--- config.mk ---
export PLATFORM = ihp-sg13g2
export DESIGN_NAME = load_store_unit
export DESIGN_NICKNAME = d
export VERILOG_FILES = /design/src/rtl/lsu_pkg.sv /design/src/rtl/lsu_align.sv /design/src/rtl/load_store_unit.sv
export SDC_FILE = /design/constraint.sdc
export NUM_CORES = 1
export LEC_CHECK = 0
export BUFFER_PORTS_ARGS = -buffer_cell sg13g2_buf_2
export CORE_ASPECT_RATIO = 1.5
export CORE_UTILIZATION = 47
export DETAILED_ROUTE_END_ITERATION = 6
export GPL_TIMING_DRIVEN = 0
export PLACE_DENSITY = 0.72
export SLEW_MARGIN = 20
export SYNTH_ARGS = -nofsm -noshare
export SYNTH_HDL_FRONTEND = slang
export SYNTH_SLANG_ARGS = --single-unit
--- constraint.sdc ---
create_clock -name clk -period 1.8 [get_ports clk]
set_input_delay 0.18 -clock clk [delete_from_list [all_inputs] [get_ports clk]]
set_output_delay 0.18 -clock clk [all_outputs]
set_load 0.01 [all_outputs]
--- src/rtl/lsu_pkg.sv ---
// Shared opcodes, access sizes, FSM states and fault codes for the RV32I load/store unit.
package lsu_pkg;
  localparam logic [6:0] LTYPE = 7'b0000011;
  localparam logic [6:0] STYPE = 7'b0100011;

  localparam logic [2:0] F3_B  = 3'd0;
  localparam logic [2:0] F3_H  = 3'd1;
  localparam logic [2:0] F3_W  = 3'd2;
  localparam logic [2:0] F3_BU = 3'd4;
  localparam logic [2:0] F3_HU = 3'd5;

  typedef enum logic [1:0] {IDLE, CHECK, ACCESS, DONE} state_e;
  typedef enum logic [1:0] {NONE, MISALIGN, TIMEOUT, ILLEGAL} fault_e;

  typedef struct packed {
    logic [6:0]  opcode;
    logic [2:0]  func3;
    logic [31:0] addr;
    logic [31:0] wdata;
  } lsu_req_t;

  // Illegal encodings win over misalignment.
  function automatic fault_e check_fault(input logic [6:0] opcode, input logic [2:0] func3,
                                         input logic [1:0] addr_lo);
    logic is_ld, is_st;
    is_ld = (opcode == LTYPE);
    is_st = (opcode == STYPE);
    if (!is_ld && !is_st)                                          return ILLEGAL;
    if (is_ld && (func3 == 3'd3 || func3 == 3'd6 || func3 == 3'd7)) return ILLEGAL;
    if (is_st && func3 > F3_W)                                     return ILLEGAL;
    if (func3[1:0] == 2'b01 && addr_lo[0])                         return MISALIGN;
    if (func3[1:0] == 2'b10 && addr_lo != 2'b00)                   return MISALIGN;
    return NONE;
  endfunction
endpackage

--- src/rtl/lsu_align.sv ---
// Byte-lane steering: store strobes/replicated data and load extraction with sign/zero extension.
module lsu_align
  import lsu_pkg::*;
(
  input  logic [1:0]  addr_lo,
  input  logic [2:0]  func3,
  input  logic [31:0] wdata,
  input  logic [31:0] mem_rdata,
  output logic [3:0]  wstrb,
  output logic [31:0] lane_wdata,
  output logic [31:0] rdata_ext
);
  logic [31:0] lane;

  always_comb begin
    lane       = mem_rdata >> {addr_lo, 3'b000};
    wstrb      = 4'b0000;
    lane_wdata = wdata;
    rdata_ext  = lane;
    case (func3)
      F3_B: begin
        wstrb      = 4'b0001 << addr_lo;
        lane_wdata = {4{wdata[7:0]}};
        rdata_ext  = {{24{lane[7]}}, lane[7:0]};
      end
      F3_H: begin
        wstrb      = 4'b0011 << {addr_lo[1], 1'b0};
        lane_wdata = {2{wdata[15:0]}};
        rdata_ext  = {{16{lane[15]}}, lane[15:0]};
      end
      F3_W: begin
        wstrb      = 4'b1111;
        lane_wdata = wdata;
        rdata_ext  = lane;
      end
      F3_BU:   rdata_ext = {24'b0, lane[7:0]};
      F3_HU:   rdata_ext = {16'b0, lane[15:0]};
      default: rdata_ext = lane;
    endcase
  end
endmodule

--- src/rtl/load_store_unit.sv ---
// Memory stage: validates the access, runs one req/ack transaction with a timeout, returns extended load data.
module load_store_unit
  import lsu_pkg::*;
#(
  parameter logic [7:0] MAX_WAIT = 8'd255
) (
  input  logic        clk,
  input  logic        rst_n,
  input  logic        start,
  input  logic [6:0]  opcode,
  input  logic [2:0]  func3,
  input  logic [31:0] addr,
  input  logic [31:0] wdata,
  output logic        busy,
  output logic        done,
  output logic [31:0] rdata,
  output logic        fault,
  output logic [1:0]  fault_cause,
  output logic        mem_req,
  output logic        mem_we,
  output logic [31:0] mem_addr,
  output logic [3:0]  mem_wstrb,
  output logic [31:0] mem_wdata,
  input  logic        mem_ack,
  input  logic [31:0] mem_rdata
);
  localparam logic [7:0] LAST_WAIT = MAX_WAIT - 8'd1;

  state_e      state;
  lsu_req_t    req_q;
  logic [7:0]  wait_cnt;
  logic [3:0]  wstrb;
  logic [31:0] lane_wdata, rdata_ext;
  fault_e      chk_fault;
  logic        is_st;

  assign is_st     = (req_q.opcode == STYPE);
  assign chk_fault = check_fault(req_q.opcode, req_q.func3, req_q.addr[1:0]);

  lsu_align u_align (
    .addr_lo    (req_q.addr[1:0]),
    .func3      (req_q.func3),
    .wdata      (req_q.wdata),
    .mem_rdata  (mem_rdata),
    .wstrb      (wstrb),
    .lane_wdata (lane_wdata),
    .rdata_ext  (rdata_ext)
  );

  always_ff @(posedge clk or negedge rst_n) begin
    if (!rst_n) begin
      state       <= IDLE;
      req_q       <= '0;
      wait_cnt    <= '0;
      busy        <= 1'b0;
      done        <= 1'b0;
      rdata       <= '0;
      fault       <= 1'b0;
      fault_cause <= NONE;
      mem_req     <= 1'b0;
      mem_we      <= 1'b0;
      mem_addr    <= '0;
      mem_wstrb   <= '0;
      mem_wdata   <= '0;
    end else begin
      done <= 1'b0;
      case (state)
        IDLE: if (start) begin
          req_q       <= '{opcode: opcode, func3: func3, addr: addr, wdata: wdata};
          rdata       <= '0;
          fault       <= 1'b0;
          fault_cause <= NONE;
          busy        <= 1'b1;
          state       <= CHECK;
        end
        CHECK: begin
          if (chk_fault != NONE) begin
            fault       <= 1'b1;
            fault_cause <= chk_fault;
            done        <= 1'b1;
            state       <= DONE;
          end else begin
            mem_req   <= 1'b1;
            mem_we    <= is_st;
            mem_addr  <= {req_q.addr[31:2], 2'b00};
            mem_wstrb <= is_st ? wstrb : 4'b0000;
            mem_wdata <= is_st ? lane_wdata : 32'b0;
            wait_cnt  <= '0;
            state     <= ACCESS;
          end
        end
        ACCESS: begin
          wait_cnt <= wait_cnt + 8'd1;
          // An ack on the final wait cycle still completes normally.
          if (mem_ack || wait_cnt == LAST_WAIT) begin
            if (mem_ack) begin
              rdata <= is_st ? 32'b0 : rdata_ext;
            end else begin
              fault       <= 1'b1;
              fault_cause <= TIMEOUT;
            end
            mem_req   <= 1'b0;
            mem_we    <= 1'b0;
            mem_addr  <= '0;
            mem_wstrb <= '0;
            mem_wdata <= '0;
            done      <= 1'b1;
            state     <= DONE;
          end
        end
        DONE: begin
          busy     <= 1'b0;
          wait_cnt <= '0;
          state    <= IDLE;
        end
        default: state <= IDLE;
      endcase
    end
  end
endmodule
==> results of run 1 <==
==> flip-flops by register name, indices dropped and copies added (netlist names) <==
register,count
req_q,74
mem_wdata,32
rdata,32
mem_addr,30
wait_cnt,8
mem_wstrb,4
fault_cause,2
state,2
busy,1
done,1
fault,1
mem_req,1
mem_we,1
==> worst paths after layout <==
check                                             start  depth (start not counted)  slack (ns)                  endpoint
worst min-delay path                      mem_rdata[26]                          3        0.02     rdata[26]$_DFFE_PN0P_
min in group asynchronous                         rst_n                          2        0.17   wait_cnt[7]$_DFFE_PN0P_
worst max register to register    req_q[64]$_DFFE_PN0P_                         12        0.12  mem_addr[28]$_DFFE_PN0P_
max in group asynchronous                         rst_n                          5        0.76  mem_addr[17]$_DFFE_PN0P_
worst max-delay path              req_q[64]$_DFFE_PN0P_                         12        0.12  mem_addr[28]$_DFFE_PN0P_
worst min register to register  mem_addr[8]$_DFFE_PN0P_                          2        0.29   mem_addr[8]$_DFFE_PN0P_
==> stage by stage <==
stage	worst slack, ns	util (%)	instances	TNS, ns
floorplan	0.586	-	847	0
global placement	-0.930	53.6	1061	-162.65
detailed placement	-0.369	55.4	1144	-10.01
CTS	0.0336	63.8	1273	0
global route	0.00000555	63.9	1275	0
finish	0.123	63.9	1275	0
==> synthesized netlist by cell type (all sizes together) (2+ instances only) <==
cell type | number | share of area [%]
a21o | 11 | 0.87
a21oi | 35 | 2.0
a22oi | 26 | 1.8
and2 | 10 | 0.57
buf | 70 | 4.6
dfrbpq | 189 | 58
inv | 51 | 1.7
mux2 | 96 | 11
mux4 | 2 | 0.48
nand2 | 98 | 4.5
nand2b | 18 | 1.0
nand3 | 76 | 4.3
nand4 | 4 | 0.27
nor2 | 32 | 1.4
nor2b | 6 | 0.34
nor3 | 10 | 0.61
nor4 | 2 | 0.27
o21ai | 92 | 5.2
or2 | 5 | 0.28
xnor2 | 2 | 0.18
xor2 | 6 | 0.54
==> metal layers <==
layer / global-route usage, % / vias up / part of all wire, %
Metal5: 0 / - / 0.076
Metal3: 15.8 / 203 / 41
Metal1: - / 3916 / -
Metal2: 28.7 / 3609 / 56
Metal4: 0.161 / 2 / 3.6
==> power breakdown <==
group / total, mW / switching (mW) / internal, mW
combinational: 4.12 / 2.18 / 1.94
sequential: 7.88 / 0.432 / 7.45
clock: 3.95 / 1.30 / 2.64
total: 15.9 / 3.92 / 12.0
==> cell usage in the layout (no fill, tap or decap), drive strengths merged, types with 10 or more instances in the layout <==
cell type	synthesis	routed
a21o	11	11
dlygate4sd3	0	77
nand2	98	98
dfrbpq	189	189
nor3	10	10
a22oi	26	26
inv	51	54
mux2	96	96
nor2	32	32
nand3	76	76
buf	70	418
nand2b	18	18
and2	10	10
o21ai	92	92
a21oi	35	35
==> worst max-delay path: stages, from the launching register on <==
cell and delay (ns):
dfrbpq_1 0.19, buf_2 0.11, buf_4 0.11, nor2b_1 0.10
a22oi_1 0.12, nand4_1 0.08, buf_4 0.11, buf_8 0.07
buf_2 0.13, buf_4 0.13, buf_1 0.19, nand3_1 0.13
o21ai_1 0.06
==> timing repair <==
item | CTS | global route
setup buffers | 1 | 0
hold buffers | 76 | 1
resized for setup | 9 | 8
setup endpoints to repair | 77 | 69
pin swaps | 1 | 0
hold endpoints to repair | 76 | 1
==> cells by family after synthesis <==
logic type / count (synthesis) / synth area share (%)
muxes: 98 / 11.3
other: 1 / 0.0453
and+or+nand+nor: 264 / 13.9
xor gates and xnor gates: 8 / 0.725
AOI/OAI and AO/OA: 165 / 9.95
DFF: 189 / 57.8
buffers and inverters: 121 / 6.29
==> final cells by class <==
class	count	area (sq um)	share of cell area (%)
Inverter	51	278	1.30
Timing Repair Buffer	376	3870	18.1
Clock inverter	3	16.3	0.0762
Multi-Input combinational cell	535	5750	26.8
Clock buffer	49	1500	7.02
Sequential cell	189	9260	43.2
Buffer	70	729	3.41
Tie cell	2	14.5	0.0678
==> results.ini, run 1 <==
[status]
status = complete, but fails checks
violations = max-fanout violations

[placed_design]
placed_cell_area_sq_um = 18600
portBuffers = 214
hpwl_mm = 30.2
gp_congestion = 0.539

[sta]
maxSlewHeadroom_pct = 83.4
hold-worst-slack_ns = 0.0212
setup_viol = 0
slew_viol_final = 0
rsz0062_at_grt = no
skew_ns = 0.00690
timing.final.crit_share_pct = 93.2
hold_viol_final = 0
fanout_violations = 1
period_minus_slack_ns = 1.68
max_freq_mhz = 596
worst_pin_slew_ns = 0.417

[setup_path]
cp.arrival_ns = 1.92
criticalPathCategory = register to register
end_kind = register
critical_path_required_ns = 2.04
start_kind = register
cp_max_fo = 8

[routing]
wl_metal2_mm = 22.1
drt_iter0_markers = 504
metal4_length_mm = 1.42
routed-via-count = 7730
wire_per_inst_um = 31.2
vias_per_cell = 6.06
ant_nets = 0
route.detailed.drc = 0
routed_wl_mm = 39.7
dr.pass1.iters = 4
dr_wl_metal3_mm = 16.1

[logic_synthesis]
ys_warn_count = 1
ys_ff_latch = 189
syn-mean-instance-area_sq_um = 18.9
ys_types = 33
syn_inst = 846
ys.flop_type = dfrbpq_1
netlist_area_sq_um = 16000
synth-seq-area-share_pct = 57.8

[global_route]
grt-ovfl-total = 0
grt_pass1_vias = 8000
grt_pass1_wl_mm = 59.0
grt_usage_pct = 10.9
grt_max_degree = 17
antenna_found_initial = 0

[hold_path]
hold_class = input pin to register

[run]
cap_violations = 0

[floorplan]
start_util_pct = 47.8
io_pins = 217
num_tap_cells = 0
rows = 59
die_y_um = 261
core_sq_um = 33500
die_area_sq_um = 48500
die_w_um = 186

[clock_tree]
cts-root-buf = buf_8
path_clk_slew_ns = 0.03
cts_buffers = 49
cts_max_level = 5
clk_latency_ns = 0.38
cts_tree = built
clock_path_buffers = 3
clock-sinks = 189

[finish]
area_growth_pct = 33.7
nets = 1384
nFillCells = 1592
num_antenna_cells = 0
drive_gt1_share_pct = 24.8
fin_area_sq_um = 21400

[power]
vdd_drop_max_mv = 12.2
power_mw = 15.9
p_leak_nw = 939
powerDensity_nw_per_um2 = 745

(Power assumes the default switching activity.)
==> inputs of run 2 (changes only) <==
Settings changed: CTS_BUF_LIST from default to sg13g2_buf_4.
==> results.ini, run 2 (synthesis results as in run 1) <==
[status]
status = complete, but fails checks
violations = max-fanout violations

[setup_path]
path_delay_family = buffers and inverters
path_common_cell = buf_4
reg2reg_depth = 12
timing.rr.end = mem_wdata[17]$_DFFE_PN0P_
start_kind = register
criticalPathCategory = register to register
cp_num_buf_inv = 7
critical_path_required_ns = 2.07
reg2reg_slack_ns = 0.10
path_cells = buf_2, buf_4, nor2b_1, a22oi_1, nand4_1, buf_4, nand2_2, buf_8, buf_4, buf_16, buf_4, mux2_1
slowest_stage = dfrbpq_1
end_kind = register
slowest_delay_ns = 0.21
startpoint = req_q[64]$_DFFE_PN0P_
cp_max_fo = 8
cp.arrival_ns = 1.97
timing.rr.start = req_q[64]$_DFFE_PN0P_

[floorplan]
die_w_um = 186
io_pins = 217
core_sq_um = 33500
die_area_sq_um = 48500
die_y_um = 261
num_tap_cells = 0
rows = 59
start_util_pct = 47.8

[clock_tree]
cts_buffers = 49
clk_latency_ns = 0.39
clock-sinks = 189
cts_max_level = 5
cts_tree = built
path_clk_slew_ns = 0.05
cts-root-buf = buf_4
clock_path_buffers = 3

[power]
powerDensity_nw_per_um2 = 675
p_leak_nw = 956
vdd_drop_max_mv = 15.4

[sta]
hold-worst-slack_ns = 0.107
timing.final.crit_share_pct = 94.2
period_minus_slack_ns = 1.70
worst_pin_slew_ns = 0.342
setup_viol = 0
skew_ns = 0.0121
max_freq_mhz = 590
fanout_violations = 1
slew_viol_final = 0
hold_viol_final = 0
rsz0062_at_grt = no
maxSlewHeadroom_pct = 86.4

[routing]
dr.pass1.iters = 4
drt_iter0_markers = 483
vias_per_cell = 6.02
ant_nets = 0
route.detailed.drc = 0
routed-via-count = 7705
routed_wl_mm = 39.6
wire_per_inst_um = 30.9

[placed_design]
hpwl_mm = 30.2
portBuffers = 214
post-place-cells = 1144
gp_congestion = 0.539

[finish]
fin_util_pct = 61.8
layout_commonest_cell = buf_2
drive_gt1_share_pct = 24.8
largest_register_ffs = 74
reg_top3 = req_q: 74 flops, mem_wdata: 32 flops, rdata: 32 flops
final_cell_mix = 241 x buf_2, 189 x dfrbpq_1, 108 x buf_1
top_register = req_q
num_antenna_cells = 0
area_growth_pct = 29.3
multi_input_area_sq_um = 5750
final_cell_count_no_fill = 1280
nets = 1389
seq_area_sq_um = 9260
nFillCells = 1658

[global_route]
grt.metal2_usage_pct = 28.1
grt_usage_pct = 10.8
gr-usage-metal4_pct = 0.403
grt_use_metal3_pct = 15.8
grt_max_degree = 17
grt-busiest-layer = Metal2
grt_pass1_wl_mm = 58.7
grt_pass1_vias = 7993
grt-ovfl-total = 0
antenna_found_initial = 0

[hold_path]
min_path_cells = 5
hp-start = mem_rdata[3]
min_to = rdata[3]$_DFFE_PN0P_
hold_class = input pin to register

[run]
cap_violations = 0

==> run 2: layout make-up <==
type | instances | share of cell area, %
buffer | 70 | 3.52
clock buffer | 49 | 3.43
clock inverter | 3 | 0.0789
inverter | 51 | 1.34
multi-input combinational | 535 | 27.8
sequential | 189 | 44.7
tie | 2 | 0.0701
timing repair buffer | 381 | 19.1
==> run 2: how the worst max path moves through the flow <==
stage                                 to  slack, ns  cells past startpoint
2_1_floorplan  mem_wdata[13]$_DFFE_PN0P_       0.59                      8
3_3_place_gp       req_q[39]$_DFFE_PN0P_      -0.93                      1
3_5_place_dp   mem_wdata[28]$_DFFE_PN0P_      -0.37                     12
4_1_cts        mem_wdata[28]$_DFFE_PN0P_       0.04                     12
5_1_grt         mem_addr[15]$_DFFE_PN0P_     0.0007                     12
6_report       mem_wdata[17]$_DFFE_PN0P_       0.10                     12
==> run 2: per-stage QoR <==
| step | total power, mW | cell area (sq um) | worst slack (ns) | setup TNS, ns |
|---|---|---|---|---|
| after floorplan | 10.4 | 16000 | 0.586 | 0 |
| after global placement | 11.6 | 18000 | -0.930 | -162.65 |
| after detailed placement | 11.9 | 18600 | -0.369 | -10.01 |
| after CTS | 13.9 | 20600 | 0.0365 | 0 |
| after global routing | 14.7 | 20700 | 0.000743 | 0 |
| final | 14.0 | 20700 | 0.104 | 0 |
==> run 2: power breakdown <==
| group | switching [mW] | total (mW) | internal (mW) |
|---|---|---|---|
| sequential | 0.439 | 7.86 | 7.42 |
| combinational | 2.18 | 4.13 | 1.95 |
| clock | 0.984 | 1.99 | 1.00 |
| total | 3.61 | 14.0 | 10.4 |
==> run 2: routing by layer <==
layer   wire (um)  share of wire (%)
Metal2      21900                 55
Metal3      16100                 41
Metal4       1670                4.2
Metal5         19              0.048
==> run 2: worst reg2reg max path, delay by kind of cell, from the launching register on <==
kind                   cells  stage delay [ns]
AO/OA/AOI/OAI              1             0.13
AND/OR/NAND/NOR            3             0.25
flip-flops                 1             0.21
multiplexers               1             0.17
buffers and inverters      7             0.80
==> run 2: timing repair <==
| item | in CTS | in global routing |
|---|---|---|
| resized for setup | 9 | 9 |
| hold buffers | 81 | 1 |
| endpoints found under the hold margin | 81 | 1 |
| pin swaps | 1 | 0 |
| setup endpoints to repair | 77 | 65 |
| setup buffers | 1 | 0 |
==> inputs of run 3 (changes only) <==
Settings changed: RECOVER_POWER from default to 25.
Clock period 1.8 ns to 2.15 ns, I/O delays scaled along.
==> results.ini, run 3 (synthesis results as in run 1) <==
[status]
status = complete, but fails checks
violations = max-fanout violations

[finish]
seq_area_sq_um = 9260
num_antenna_cells = 0
largest_register_ffs = 74
layout_commonest_cell = buf_2
final_cell_mix = 237 x buf_2, 189 x dfrbpq_1, 117 x buf_1
top_register = req_q
nets = 1381
drive_gt1_share_pct = 24.1
area_growth_pct = 28.2
nFillCells = 1664
reg_top3 = req_q: 74 flops, mem_wdata: 32 flops, rdata: 32 flops
multi_input_area_sq_um = 5750

[power]
powerDensity_nw_per_um2 = 567
vdd_drop_max_mv = 11.3
p_leak_nw = 964

[clock_tree]
path_clk_slew_ns = 0.05
cts_buffers = 49
cts_tree = built
cts-root-buf = buf_4
cts_max_level = 5
clock-sinks = 189
clock_path_buffers = 3
clk_latency_ns = 0.39

[hold_path]
min_path_cells = 3
hold_class = input pin to register
hp-start = mem_rdata[27]
min_to = rdata[27]$_DFFE_PN0P_

[sta]
slew_viol_final = 0
maxSlewHeadroom_pct = 82.5
tns_ns = 0
period_minus_slack_ns = 2.03
timing.final.crit_share_pct = 94.2
fanout_violations = 1
setup_slack_ns = 0.124
worst_pin_slew_ns = 0.439
max_freq_mhz = 494
setup_viol = 0
hold_viol_final = 0
skew_ns = 0.0125

[setup_path]
cp.arrival_ns = 2.30
reg2reg_slack_ns = 0.12
reg2reg_depth = 12
end_kind = register
slowest_delay_ns = 0.23
path_cells = buf_2, buf_1, nor2b_1, a22oi_1, nand4_1, buf_4, nand2_2, buf_8, buf_2, buf_16, buf_1, mux2_1
slowest_stage = buf_1
critical_path_required_ns = 2.42
cp_max_fo = 8
timing.rr.end = mem_wdata[29]$_DFFE_PN0P_
timing.rr.start = req_q[64]$_DFFE_PN0P_
criticalPathCategory = register to register
start_kind = register

[global_route]
grt-ovfl-total = 0
grt-busiest-layer = Metal2
grt_use_metal3_pct = 15.6
grt_usage_pct = 10.6
antenna_found_initial = 0
gr-usage-metal4_pct = 0.0538
grt_max_degree = 17
grt_pass1_wl_mm = 57.5
grt.metal2_usage_pct = 27.7
grt_pass1_vias = 7851

[routing]
wire_per_inst_um = 30.8
route.detailed.drc = 0
ant_nets = 0
routed_wl_mm = 39.2
dr.pass1.iters = 5
drt_iter0_markers = 503
routed-via-count = 7713
vias_per_cell = 6.06

[floorplan]
io_pins = 217
core_sq_um = 33500
rows = 59
start_util_pct = 47.8
num_tap_cells = 0
die_y_um = 261
die_area_sq_um = 48500
die_w_um = 186

[run]
cap_violations = 0

[placed_design]
portBuffers = 214
hpwl_mm = 30.2
gp_congestion = 0.539
dp_slack_ns = -0.0189

[run 3: cell count changes in the layout (fill, tap and decap cells not counted)]
| cell | before | now |
|---|---|---|
| nor2_1 | 31 | 32 |
| dlygate4sd3_1 | 82 | 75 |
| buf_2 | 241 | 237 |
| buf_4 | 65 | 59 |
| nor2_2 | 1 | 0 |
| buf_1 | 108 | 117 |
[run 3: critical path: cells and delay by family, from the launching register on]
family,cells,cell delay (ns)
DFF,1,0.21
muxes,1,0.22
buffers and inverters,7,1.05
and+or+nand+nor,3,0.29
AOI/OAI and AO/OA,1,0.13
[run 3: layout make-up]
class,count,share of cell area (%)
timing repair buffer,373,18.4
multi-input combinational,535,28.0
inverter,51,1.35
clock buffer,49,3.46
buffer,70,3.55
clock inverter,3,0.0795
tie,2,0.0707
sequential,189,45.1
[run 3: worst max path at each step]
stage,endpoint,cells after the start,start,slack [ns]
floorplan,mem_wdata[13]$_DFFE_PN0P_,8,req_q[70]$_DFFE_PN0P_,0.94
detailed placement,mem_wdata[28]$_DFFE_PN0P_,12,req_q[64]$_DFFE_PN0P_,-0.02
global route,mem_wdata[29]$_DFFE_PN0P_,12,req_q[64]$_DFFE_PN0P_,-0.009
global placement,req_q[39]$_DFFE_PN0P_,1,rst_n,-0.61
CTS,req_q[33]$_DFFE_PN0P_,11,state[1]$_DFFE_PN0P_,0.09
finish,mem_wdata[29]$_DFFE_PN0P_,12,req_q[64]$_DFFE_PN0P_,0.12
[run 3: per-layer routing]
layer | vias to the layer above | part of all wire (%) | routed length, um
Metal5 | - | 0.048 | 19
Metal4 | 3 | 3.4 | 1330
Metal3 | 224 | 41 | 16000
Metal2 | 3585 | 56 | 21800
Metal1 | 3901 | - | -
[run 3: stage by stage]
stage                     instance area (sq um)  power (mW)  cells  hold WS, ns  utilization (%)
after global routing                      20500        12.2   1272      0.00108             61.3
final                                     20500        11.7   1272       0.0354             61.3
after detailed placement                  18600        9.92   1144        0.280             55.4
after CTS                                 20300        11.6   1258     0.000118             60.6
after floorplan                           16000        8.69    847        0.281                -
after global placement                    18000        9.70   1061        0.275             53.6
[run 3: where the power goes]
part | switching [mW] | total [mW] | internal, mW
sequential | 0.364 | 6.58 | 6.21
combinational | 1.82 | 3.41 | 1.60
clock | 0.822 | 1.66 | 0.839
total | 3.00 | 11.7 | 8.65
[run 3: timing repair]
action                                  4_1_cts  5_1_grt
hold buffers                                 62       13
gates resized for setup                       1        1
endpoints found under the hold margin        62       13
setup buffers                                 0        0
endpoints found under the setup margin       16       10
